==> src/rtl/q_ao_unit_if.sv <==
// Signal bundle for the q_ao_unit AO21 self-check cell: a/b/c operands in,
// three variant results, the cross-check flag and per-variant rising-edge counters out.
interface q_ao_unit_if #(
    parameter int CNT_W = 16
);
    logic             a;
    logic             b;
    logic             c;
    logic             w1;
    logic             w3;
    logic             w5;
    logic             mismatch;
    logic [CNT_W-1:0] cnt1;
    logic [CNT_W-1:0] cnt3;
    logic [CNT_W-1:0] cnt5;

    modport master (
        output a, b, c,
        input  w1, w3, w5, mismatch, cnt1, cnt3, cnt5
    );

    modport slave (
        input  a, b, c,
        output w1, w3, w5, mismatch, cnt1, cnt3, cnt5
    );
endinterface

==> src/rtl/q_ao_unit.sv <==
// Two-stage AO21 unit, w = (a & b) | c, built as three independent netlists and cross-checked.
// Optional per-variant saturating rising-edge counters are built when Q_AO_EDGE_COUNT_EN is defined.
module q_ao_unit (
    input  logic         clk,
    input  logic         rst,
    q_ao_unit_if.slave   bus
);
    logic a_q;
    logic b_q;
    logic c_q;

    // NOTE: every register uses <= so all flops sample pre-edge values and no ordering races exist.
    always_ff @(posedge clk) begin
        if (rst) begin
            a_q <= 1'b0;
            b_q <= 1'b0;
            c_q <= 1'b0;
        end else begin
            a_q <= bus.a;
            b_q <= bus.b;
            c_q <= bus.c;
        end
    end

    // Variant 1: discrete AND2 into OR2.
    (* keep = "true" *) wire v1_and;
    (* keep = "true" *) wire v1;
    and u_v1_and (v1_and, a_q, b_q);
    or  u_v1_or  (v1, v1_and, c_q);

    // Variant 3: NAND2-NAND2 form with the OR input inverted.
    (* keep = "true" *) wire v3_nab;
    (* keep = "true" *) wire v3_nc;
    (* keep = "true" *) wire v3;
    nand u_v3_nab (v3_nab, a_q, b_q);
    not  u_v3_nc  (v3_nc, c_q);
    nand u_v3_out (v3, v3_nab, v3_nc);

    // Variant 5: AOI21 complex gate followed by an output inverter.
    (* keep = "true" *) wire v5_aoi;
    (* keep = "true" *) wire v5;
    assign v5_aoi = ~((a_q & b_q) | c_q);
    not u_v5_inv (v5, v5_aoi);

    logic mismatch_d;
    assign mismatch_d = (v1 ^ v3) | (v1 ^ v5);

    always_ff @(posedge clk) begin
        if (rst) begin
            bus.w1       <= 1'b0;
            bus.w3       <= 1'b0;
            bus.w5       <= 1'b0;
            bus.mismatch <= 1'b0;
        end else begin
            bus.w1       <= v1;
            bus.w3       <= v3;
            bus.w5       <= v5;
            bus.mismatch <= mismatch_d;
        end
    end

`ifdef Q_AO_EDGE_COUNT_EN
    // A rise is seen when the registered output is 0 and its next value is 1;
    // reset clears the counters directly, so the forced 1->0 never counts.
    always_ff @(posedge clk) begin
        if (rst) begin
            bus.cnt1 <= '0;
            bus.cnt3 <= '0;
            bus.cnt5 <= '0;
        end else begin
            if (!bus.w1 && v1 && (bus.cnt1 != '1)) bus.cnt1 <= bus.cnt1 + 1'b1;
            if (!bus.w3 && v3 && (bus.cnt3 != '1)) bus.cnt3 <= bus.cnt3 + 1'b1;
            if (!bus.w5 && v5 && (bus.cnt5 != '1)) bus.cnt5 <= bus.cnt5 + 1'b1;
        end
    end
`else
    assign bus.cnt1 = '0;
    assign bus.cnt3 = '0;
    assign bus.cnt5 = '0;
`endif

endmodule

==> src/flat_wrapper.sv <==
// flat-port wrapper written by rule: the top's interface ports become plain ports
module q_ao_unit_flat 
  (clk, rst, bus_a, bus_b, bus_c, bus_w1, bus_w3, bus_w5, bus_mismatch, bus_cnt1, bus_cnt3, bus_cnt5);
  q_ao_unit_if #(.CNT_W((16))) bus_i ();
  input  logic clk;
  input  logic rst;
  input wire logic [$bits(bus_i.a)-1:0] bus_a;
  input wire logic [$bits(bus_i.b)-1:0] bus_b;
  input wire logic [$bits(bus_i.c)-1:0] bus_c;
  output wire logic [$bits(bus_i.w1)-1:0] bus_w1;
  output wire logic [$bits(bus_i.w3)-1:0] bus_w3;
  output wire logic [$bits(bus_i.w5)-1:0] bus_w5;
  output wire logic [$bits(bus_i.mismatch)-1:0] bus_mismatch;
  output wire logic [$bits(bus_i.cnt1)-1:0] bus_cnt1;
  output wire logic [$bits(bus_i.cnt3)-1:0] bus_cnt3;
  output wire logic [$bits(bus_i.cnt5)-1:0] bus_cnt5;
  assign bus_i.a = bus_a;
  assign bus_i.b = bus_b;
  assign bus_i.c = bus_c;
  assign bus_w1 = bus_i.w1;
  assign bus_w3 = bus_i.w3;
  assign bus_w5 = bus_i.w5;
  assign bus_mismatch = bus_i.mismatch;
  assign bus_cnt1 = bus_i.cnt1;
  assign bus_cnt3 = bus_i.cnt3;
  assign bus_cnt5 = bus_i.cnt5;
  q_ao_unit u_core (.clk(clk), .rst(rst), .bus(bus_i));
endmodule
==> config.mk <==
export PLATFORM = ihp-sg13g2
export DESIGN_NAME = q_ao_unit_flat
export DESIGN_NICKNAME = d
export VERILOG_FILES = /design/src/rtl/q_ao_unit_if.sv /design/src/rtl/q_ao_unit.sv /design/src/flat_wrapper.sv
export SDC_FILE = /design/constraint.sdc
export NUM_CORES = 1
export LEC_CHECK = 0
export BUFFER_PORTS_ARGS = -buffer_cell sg13g2_buf_2
export CAP_MARGIN = 20
export CELL_PAD_IN_SITES_DETAIL_PLACEMENT = 1
export CELL_PAD_IN_SITES_GLOBAL_PLACEMENT = 2
export CORE_ASPECT_RATIO = 1.1
export CORE_UTILIZATION = 14
export DETAILED_ROUTE_END_ITERATION = 10
export GPL_ROUTABILITY_DRIVEN = 0
export PLACE_DENSITY_LB_ADDON = 0.1
export SLEW_MARGIN = 20
export SYNTH_ARGS = -nofsm -noshare
export SYNTH_HDL_FRONTEND = slang
export SYNTH_SLANG_ARGS = --single-unit
==> constraint.sdc <==
create_clock -name clk -period 0.8 [get_ports clk]
set_clock_uncertainty 0.1 [all_clocks]
set_input_delay 0 -clock clk [delete_from_list [all_inputs] [get_ports clk]]
set_output_delay 0 -clock clk [all_outputs]
set_load 0.005 [all_outputs]
# Word level (Yosys, flattened, before mapping)

Index checks and enable logic that the tools add are counted.

Flip-flop bits (word level): 6
Word-level logic and storage cells: 14
Input bits: 5

Bitwise logic cells: 8

Operators with widths:

| cell        | number |
|---|---|
| $not 1->1   | 4 |
| $and 1x1->1 | 2 |
| $or 1x1->1  | 1 |
| $xor 1x1->1 | 1 |

# Logic depth before layout (Yosys ltp)

Depth after elaboration: 5
Mapped depth: 3
Gate-level depth less buffers: 2

# Worst setup path before layout

OpenSTA, ideal clock, no wires.

Kind: register -> register
From: register u_core.b_q
To: register u_core.bus.w3 (netlist name)
Path buffers: 0
Arrival: 0.278 ns
Cell stages (with the launch flop): 3
Slack: 0.301 ns
Library setup time: 0.121 ns
Cells stage by stage: dfrbpq_1 > a21oi_2 > nor2_1

Word-level cells in the longest chain between the ends: 4

Ends and longest elaborated chain:

| what                   | RTL line        | RTL |
|---|---|---|
| from (decl)            | q_ao_unit.sv:9  | `logic b_q;` |
| from (signal assigned) | q_ao_unit.sv:20 | `b_q <= bus.b;` |
| $and 1x1->1            | q_ao_unit.sv:35 | `nand u_v3_nab (v3_nab, a_q, b_q);` |
| $not 1->1              | q_ao_unit.sv:35 |  |
| $and 1x1->1            | q_ao_unit.sv:37 | `nand u_v3_out (v3, v3_nab, v3_nc);` |
| $not 1->1              | q_ao_unit.sv:37 |  |

Every way passes these cells.
A chain may end at the register's enable or synchronous reset.

# Worst setup path after layout

From: input port rst
To: register u_core.c_q

RTL lines:

| what                 | RTL line          | RTL |
|---|---|---|
| from (decl)          | flat_wrapper.sv:6 | `input logic rst;` |
| to (signal assigned) | q_ao_unit.sv:21   | `c_q <= bus.c;` |
| to (decl)            | q_ao_unit.sv:10   | `logic c_q;` |

No word-level cell between the ends.

==> metrics.txt <==
clock tree root buffer cell sg13g2_buf_2; drc violations 0; via count of the first global-routing pass about 220; transition time at the pin with the least slew margin 0.05406 ns; maximum number of pins on one net before global-route repair 5; average footprint of a synthesized cell approximately 10 µm²; synthesized instance count between 60 and 70; remaining antenna violation count 0; Setup Crit Path Kind in -> reg; CP arrival around 0.5 ns; number of pins with negative max-slew slack in the final report 0; Required @ worst endpoint 0.71 ns; cell area after technology mapping approximately 630 µm²; Detailed Place HPWL between 1000 and 1500 µm; number of antenna violations at the first check in global routing 0; clock tree from TritonCTS built; post_cts resized 0; number of buffers on the longest clock path 2; share of layout cells above drive strength 1 around 14%; reported leakage power approximately 210 nW; top-level I/O count 57; num tapcells 0; clock period minus final worst setup slack roughly 0.59 ns; Filler cells 360; number of buffers created by CTS 3; number of sinks handled by clock tree synthesis 4; WL per Instance about 21 µm; count of buffers inserted at the top-level ports 7; worst hold path type reg -> reg; floorplan row count 18; final critical-path share of the clock period around 74%; final net count 83; multi-input logic area 48.99 µm²; Area growth syn-to-layout 24.78%; stage delay of the slowest cell on the critical path ~0.36 ns; Worst setup EP type flip-flop; Initial DRC Count 3; pins over their fanout limit 0; power per cell area between 600 and 700 mW/mm²; YS warnings 1; total power of the final layout between 0.4 and 0.5 mW; number of max-capacitance violations reported 0; RSZ-0062 raised after global routing false; Reg area a little under 200 µm²; worst skew pair latency 0.14 ns; global-route wire length before repair roughly 1900 µm; Final Hold Viols 0; Die Outline Area approximately 0.010 mm²; highest fanout seen on the critical path 4; initial core utilization 14.60%; count of antenna diodes in the layout 0; Die Wd just under 100 µm; Total Routing Usage GR approximately 1.9%; maximum achievable frequency roughly 1700 MHz; area inside the core boundary roughly 0.0043 mm²; Clock Pin Slew Worst Setup and Hold Paths ~0.03 ns; outcome completed; Via-to-Cell Ratio roughly 2.4; number of failing setup endpoints in the final timing report 0; number of detailed-routing iterations run before antenna repair 2; routed wire length ~1600 µm; CTS H-tree depth 1; Fin Setup TNS 0 ns; Die Y-Extent 105.3 µm; DR vias 180; worst-case vdd ir drop approximately 2400 µV; GRT Residual Overflow 0; relative max-transition margin 97.84%; crit path cell chain dlygate4sd3_1 > buf_2 > nor2b_1; crit path max-delay cell type sg13g2_dlygate4sd3_1; Critical Path Source Type input port
[cells in the final DEF, fill, tap and decap left out]
cell type / n
sg13g2_a21oi_2: 1
sg13g2_buf_2: 10
sg13g2_dfrbpq_1: 4
sg13g2_dlygate4sd3_1: 4
sg13g2_nor2_1: 1
sg13g2_nor2b_1: 3
sg13g2_tiehi: 4
sg13g2_tielo: 49
[registers in the layout, indices dropped and copies added (netlist names)]
register       flops
u_core.b_q         1
u_core.bus.w3      1
u_core.c_q         1
u_core.a_q         1
[power by group]
group	total [mW]	internal, mW	switching [mW]
clock	0.124	0.0731	0.0508
combinational	0.0659	0.0230	0.0429
sequential	0.283	0.281	0.00278
[worst max-delay path: cells and delay by family]
| kind | cells | cell delay [ns] |
|---|---|---|
| buffers and inverters | 2 | 0.45 |
| and+or+nand+nor | 1 | 0.06 |
[per-layer routing]
layer | up-vias | wire, µm | track usage [%]
Metal1 | 113 | - | -
Metal2 | 67 | 907 | 5.574
Metal3 | 0 | 687 | 2.489
Metal4 | 0 | 0 | 0
Metal5 | - | 0 | 0
[what timing repair did]
item	CTS	global route
hold buffers	4	0
hold endpoints to repair	4	0
setup buffers	0	0
[through the flow]
step           instances  hold slack, ns  cell area, µm²  utilization (%)  setup slack (ns)
6_report              76          0.1671           785.6            18.22            0.2067
5_1_grt               76          0.1756           785.6            18.22            0.2036
4_1_cts               76          0.1663           785.6            18.22            0.2052
2_1_floorplan        113        -0.04722           999.7                -            0.3245
3_5_place_dp          69         0.04713           693.1            16.08            0.3068
3_3_place_gp          69         0.05151           693.1            16.08            0.3086
[final timing paths]
kind / startpoint / to / slack [ns] / depth (start not counted)
setup reg to reg: u_core.a_q / u_core.bus.w3 / 0.30 / 2
hold / removal: u_core.c_q / u_core.bus.w3 / 0.17 / 2
hold reg to reg: u_core.c_q / u_core.bus.w3 / 0.17 / 2
setup / recovery: rst / u_core.c_q / 0.21 / 3
[layout make-up]
class | instances | share of cell area [%]
multi-input cells | 5 | 6.236
clock buffers | 3 | 3.464
flip-flops and latches | 4 | 24.94
tie cells | 53 | 48.96
repair buffers | 11 | 16.40
Power figures use the tool's default switching activity.
